File: src/rtl/seq_pkg.sv
// Shared types and helpers for the memory-game sequence register.
// Symbol 0 sits in the most significant slot of the packed sequence.
package seq_pkg;

    typedef enum logic {
        IDLE = 1'b0,
        PLAY = 1'b1
    } seq_state_t;

    localparam int unsigned SEQ_SYM_W = 4;
    localparam int unsigned SEQ_DEPTH = 16;

    // LSB bit position of slot idx inside a depth*sym_w packed vector
    function automatic int unsigned slot_lsb(input int unsigned idx,
                                             input int unsigned sym_w,
                                             input int unsigned depth);
        return (depth - 1 - idx) * sym_w;
    endfunction

endpackage

File: src/rtl/seq_round_checker.sv
// Compares player symbols against the stored sequence, one registered
// ok/miss pulse per accepted input; only built with SEQ_ROUND_CHECK_EN.
module seq_round_checker
    import seq_pkg::*;
#(
    parameter int SYM_W  = SEQ_SYM_W,
    parameter int DEPTH  = SEQ_DEPTH,
    parameter int DATA_W = SYM_W * DEPTH,
    parameter int CNT_W  = $clog2(DEPTH + 1)
) (
    input  logic              clk,
    input  logic              R,
    input  logic [DATA_W-1:0] q,
    input  logic [CNT_W-1:0]  round,
    input  logic              busy,
    input  logic              ptr_clr,
    input  logic              chk_valid,
    input  logic [SYM_W-1:0]  chk_sym,
    output logic              chk_ok,
    output logic              chk_miss,
    output logic              chk_done
);

    logic [CNT_W-1:0] chk_ptr;
    logic [SYM_W-1:0] exp_sym;
    logic             chk_take;

    assign exp_sym  = q[slot_lsb(32'(chk_ptr), SYM_W, DEPTH) +: SYM_W];
    assign chk_take = chk_valid && !busy && (round != '0) && !ptr_clr;

    always_ff @(posedge clk or negedge R) begin
        if (!R) begin
            chk_ptr  <= '0;
            chk_ok   <= 1'b0;
            chk_miss <= 1'b0;
            chk_done <= 1'b0;
        end else begin
            chk_ok   <= 1'b0;
            chk_miss <= 1'b0;
            chk_done <= 1'b0;
            if (ptr_clr) begin
                chk_ptr <= '0;
            end else if (chk_take) begin
                if (chk_sym == exp_sym) begin
                    chk_ok <= 1'b1;
                    if (chk_ptr == round - CNT_W'(1)) begin
                        chk_done <= 1'b1;
                        chk_ptr  <= '0;
                    end else begin
                        chk_ptr <= chk_ptr + CNT_W'(1);
                    end
                end else begin
                    chk_miss <= 1'b1;
                    chk_ptr  <= '0;
                end
            end
        end
    end

endmodule

File: src/rtl/seq_round_reg.sv
// Sequence register: append/parallel-load of round symbols and valid/ready replay.
// Optional answer checker enabled by defining SEQ_ROUND_CHECK_EN.
module seq_round_reg
    import seq_pkg::*;
#(
    parameter  int SYM_W  = SEQ_SYM_W,
    parameter  int DEPTH  = SEQ_DEPTH,
    localparam int DATA_W = SYM_W * DEPTH,
    localparam int CNT_W  = $clog2(DEPTH + 1)
) (
    input  logic              clk,
    input  logic              R,
    input  logic              E,
    input  logic [DATA_W-1:0] data,
    input  logic              clr,
    input  logic              app,
    input  logic [SYM_W-1:0]  sym_in,
    input  logic              play_start,
    input  logic              play_rdy,
`ifdef SEQ_ROUND_CHECK_EN
    input  logic              chk_valid,
    input  logic [SYM_W-1:0]  chk_sym,
    output logic              chk_ok,
    output logic              chk_miss,
    output logic              chk_done,
`endif
    output logic [DATA_W-1:0] q,
    output logic [SYM_W-1:0]  sym_first,
    output logic [CNT_W-1:0]  round,
    output logic              full,
    output logic              ovf,
    output logic              busy,
    output logic              play_valid,
    output logic [SYM_W-1:0]  play_sym,
    output logic              play_last
);

    seq_state_t       state;
    logic [CNT_W-1:0] ptr;

    assign sym_first  = q[DATA_W-1 -: SYM_W];
    assign full       = (round == CNT_W'(DEPTH));
    assign busy       = (state == PLAY);
    assign play_valid = (state == PLAY);
    assign play_sym   = (state == PLAY) ? q[slot_lsb(32'(ptr), SYM_W, DEPTH) +: SYM_W] : '0;
    assign play_last  = (state == PLAY) && (ptr == round - CNT_W'(1));

    always_ff @(posedge clk or negedge R) begin
        if (!R) begin
            state <= IDLE;
            q     <= '0;
            round <= '0;
            ptr   <= '0;
            ovf   <= 1'b0;
        end else begin
            ovf <= 1'b0;
            case (state)
                IDLE: begin
                    if (clr) begin
                        q     <= '0;
                        round <= '0;
                    end else if (E) begin
                        q     <= data;
                        round <= CNT_W'(DEPTH);
                    end else if (app) begin
                        if (!full) begin
                            q[slot_lsb(32'(round), SYM_W, DEPTH) +: SYM_W] <= sym_in;
                            round <= round + CNT_W'(1);
                        end else begin
                            ovf <= 1'b1;
                        end
                    end else if (play_start && (round != '0)) begin
                        ptr   <= '0;
                        state <= PLAY;
                    end
                end
                PLAY: begin
                    if (play_rdy) begin
                        if (play_last) state <= IDLE;
                        else           ptr   <= ptr + CNT_W'(1);
                    end
                end
                default: state <= IDLE;
            endcase
        end
    end

`ifdef SEQ_ROUND_CHECK_EN
    logic chk_ptr_clr;

    // Any change to the stored sequence restarts the player's answer
    assign chk_ptr_clr = (state == IDLE) && (clr || E || (app && !full));

    seq_round_checker #(
        .SYM_W (SYM_W),
        .DEPTH (DEPTH),
        .DATA_W(DATA_W),
        .CNT_W (CNT_W)
    ) u_checker (
        .clk      (clk),
        .R        (R),
        .q        (q),
        .round    (round),
        .busy     (busy),
        .ptr_clr  (chk_ptr_clr),
        .chk_valid(chk_valid),
        .chk_sym  (chk_sym),
        .chk_ok   (chk_ok),
        .chk_miss (chk_miss),
        .chk_done (chk_done)
    );
`endif

endmodule

File: config.mk
export PLATFORM = asap7
export DESIGN_NAME = seq_round_reg
export DESIGN_NICKNAME = d
export VERILOG_FILES = /design/src/rtl/seq_pkg.sv /design/src/rtl/seq_round_checker.sv /design/src/rtl/seq_round_reg.sv
export SDC_FILE = /design/constraint.sdc
export NUM_CORES = 1
export LEC_CHECK = 0
export BUFFER_PORTS_ARGS = -buffer_cell BUFx4_ASAP7_75t_R
export CAP_MARGIN = 5
export CORE_MARGIN = 1
export CORE_UTILIZATION = 40
export CORNER = BC
export CTS_BUF_LIST = BUFx2_ASAP7_75t_R BUFx4_ASAP7_75t_R BUFx8_ASAP7_75t_R
export CTS_CLUSTER_SIZE = 12
export DETAILED_ROUTE_END_ITERATION = 8
export PLACE_DENSITY_LB_ADDON = 0.25
export SYNTH_ARGS = -nofsm -noshare
export SYNTH_HDL_FRONTEND = slang
export SYNTH_SLANG_ARGS = --single-unit
File: constraint.sdc
# times in ps, capacitances in fF
create_clock -name clk -period 230 [get_ports clk]
set_input_delay 46 -clock clk [delete_from_list [all_inputs] [get_ports clk]]
set_output_delay 46 -clock clk [all_outputs]
set_load 2 [all_outputs]
==> impl_results.md <==
- Status: complete, but fails checks
- Failing checks: setup timing
- Hold_buf cts: 0
- All-layer global routing usage: 11.7%
- Die area: 273 um2
- PwrDens: 33800 nW/um2
- H-tree levels: 3
- Fmax achieved: 3600 MHz
- Crit Path Category: reg -> out
- Initial drt markers: 217
- WL/cell: 2.67 um
- Root Buffer: BUFx4
- Clk sinks: 76
- Crit path required time: 184 ps
- Crit path from: ptr[0]$_DFFE_PN0P_
- Pin count of the biggest net entering global routing: 47
- Top FF cell, synth: DFFASRHQNx1
- Die height: 16.5 um
- Placed Area: 106 um2
- Unrepaired setup endpoints after global routing: yes
- CTS max path bufs: 2
- Final setup skew: 3.16 ps
- CTS tree: done
- M3 routed WL: 1290 um
- Peak fanout along the critical path: 8
- Ys Warns: 1
- Top cell type's share of synthesized area: 34.2%
- Pin slew with the least headroom to its limit: 101 ps
- Fin. Hold Viols: 0
- CP endpoint kind: output pin
- Final worst-path cycle share: 121%
- Final setup fails: 14
- Netlist cell types: 38
- Worst-Skew Late Latency: 49 ps
- Min-Delay Path Class: in -> async
- Vias: 7909
- Initial Utilization: 40.7%
- Post-Syn Area: 84.3 um2
- Arrival @ worst endpoint: 232 ps
- Placer Congestion: 0.580
- Most frequent cells in the layout: BUFx4 (159), INVx1 (82), DFFASRHQNx1 (76), TIEHIx1 (76), BUFx3 (66)
- Max IR drop VDD: 0.00913 V
- Final worst slack: -47.9 ps
- Grt ovf: 0
- Worst reg2reg startpoint: round[1]$_DFFE_PN0P_
- Startpoint Class: flop
- Layout area overhead: 34.4%
- M4 WL post-DR: 413 um
- Layout net count: 992
- Die W: 16.5 um
- Max_cap viols: 0
- # diodes: 0
- Leak: 65.2 nW
- Worst hold slack: 3.80 ps
- Util after Layout: 54.7%
- Detailed placement HPWL: 2030 um
- Async set-or-reset flop fraction in the synthesized netlist: 100%
- Clock transition at path regs: 19 ps
- Row count: 53
- R2R Setup Slk: -2 ps
- Cts bufs inserted: 9
- WL M2: 945 um
- First-pass GRT wire length: 3890 um
- Port-buffer cells: 156
- Vias in the first global route: 6802
- Seq/Total Area, Yosys: 34.2%
- Slew Limit Fails: 0
- Share of cells above drive strength 1: 39.2%
- Count of antenna-violating nets left after detailed routing: 0
- Biggest area consumer among synthesized cells: DFFASRHQNx1
- Max transition margin: 68.4%
- Core Area: 207 um2
- Routed wire length: 2740 um
- Synth top area cells: DFFASRHQNx1 (34%), AOI21x1 (6.1%), AO32x1 (5.7%)
- Vias/cell: 7.70
- Synthesized flop and latch total: 76
- Fin area: 113 um2
- Mapped Avg Cell Area: 0.129 um2
- Cells after Synth: 655
- Residual DRC count: 0
- IO Count: 157
- First drt pass iteration count: 4
- Most common cell after layout, fill and taps aside: BUFx4
- Minimum clock period: 278 ps
cells by family after synthesis:
group	share of synthesized area, %
xor+xnor	1.16
simple gates	19.3
other cells	0.0519
buf+inv	10.7
compound gates	34.6
flops	34.2
layer usage:
layer | up-vias | GRT usage (%) | share of wire (%)
M7 | - | 0 | 0
M6 | 0 | 0 | 0
M5 | 0 | 2.54 | 3.4
M4 | 99 | 4.03 | 15
M3 | 712 | 22.7 | 47
M2 | 4292 | 28.1 | 35
M1 | 2806 | - | -
worst max-delay path, cell delays in order (launching register included):
cell and delay, ps:
DFFASRHQNx1 44, BUFx6f 21, BUFx12f 17, NAND2x1 7, OA211x2 27, OR3x1 21
AND3x1 13, OA21x2 18, BUFx6f 13
metrics by stage:
step | TNS, ps | cells | setup slack [ps] | total power, mW
6_report | -239 | 1027 | -47.9 | 3.83
4_1_cts | -227 | 1004 | -46.3 | 3.76
5_1_grt | -346 | 1027 | -52.4 | 3.94
3_3_place_gp | -3.68 | 971 | -1.39 | 3.30
2_1_floorplan | 0 | 730 | 4.19 | 2.63
3_5_place_dp | -10.2 | 971 | -3.12 | 3.30
power by group:
group | internal, mW | leakage, nW | switching, mW | total [mW]
Clock | 0.128 | 1.09 | 0.189 | 0.317
Combinational | 1.30 | 55.7 | 1.21 | 2.51
Sequential | 0.783 | 8.37 | 0.222 | 1.01
Total | 2.21 | 65.2 | 1.62 | 3.83
path summary, 6_finish.rpt:
kind	end	depth (start not counted)
worst max-delay path	play_sym[1]	8
worst min-delay path	round[1]$_DFFE_PN0P_	1
worst max register to register	q[44]$_DFFE_PN0P_	7
worst min register to register	q[8]$_DFFE_PN0P_	1
max in group asynchronous	q[28]$_DFFE_PN0P_	2
min in group clk	busy$_DFF_PN0_	2
flip-flops by register name, indices dropped and copies added, names as in the netlist:
register  flops
q            64
ptr           5
round         5
busy          1
ovf           1
layout make-up:
class | count | area [um2]
Tie cell | 76 | 3.32
Clock buffer | 11 | 1.17
Tap cell | 106 | 3.09
Fill cell | 1164 | 93.7
Clock inverter | 4 | 0.306
Timing Repair Buffer | 241 | 25.4
Inverter | 85 | 3.85
Sequential cell | 76 | 28.8
Multi-Input combinational cell | 428 | 47.4
cells in the mapped netlist, types with 2 or more instances:
cell type / instances
NAND3x1: 2
AO32x1: 41
OA21x2: 19
OR4x1: 11
AO211x2: 8
BUFx2: 54
AO22x1: 17
NOR2x1: 18
OR5x1: 4
DFFASRHQNx1: 76
OA211x2: 34
XNOR2x2: 3
AOI211x1: 2
OR2x2: 2
OR3x1: 27
AOI22x1: 13
OAI21x1: 23
AND5x1: 5
BUFx6f: 3
NAND2x1: 49
OAI22x1: 7
XOR2x2: 2
AO21x1: 34
BUFx3: 9
AND2x2: 17
INVx1: 84
AND3x1: 25
AOI21x1: 44
AND4x1: 13
timing repair:
action | CTS | global route
gates cloned | 6 | 2
setup endpoints to repair | 6 | 36
gates resized for setup | 41 | 22
pin swaps | 25 | 21
hold endpoints to repair | 0 | 0
setup buffers | 12 | 22
Note: power is estimated with default switching activity, not from simulation.
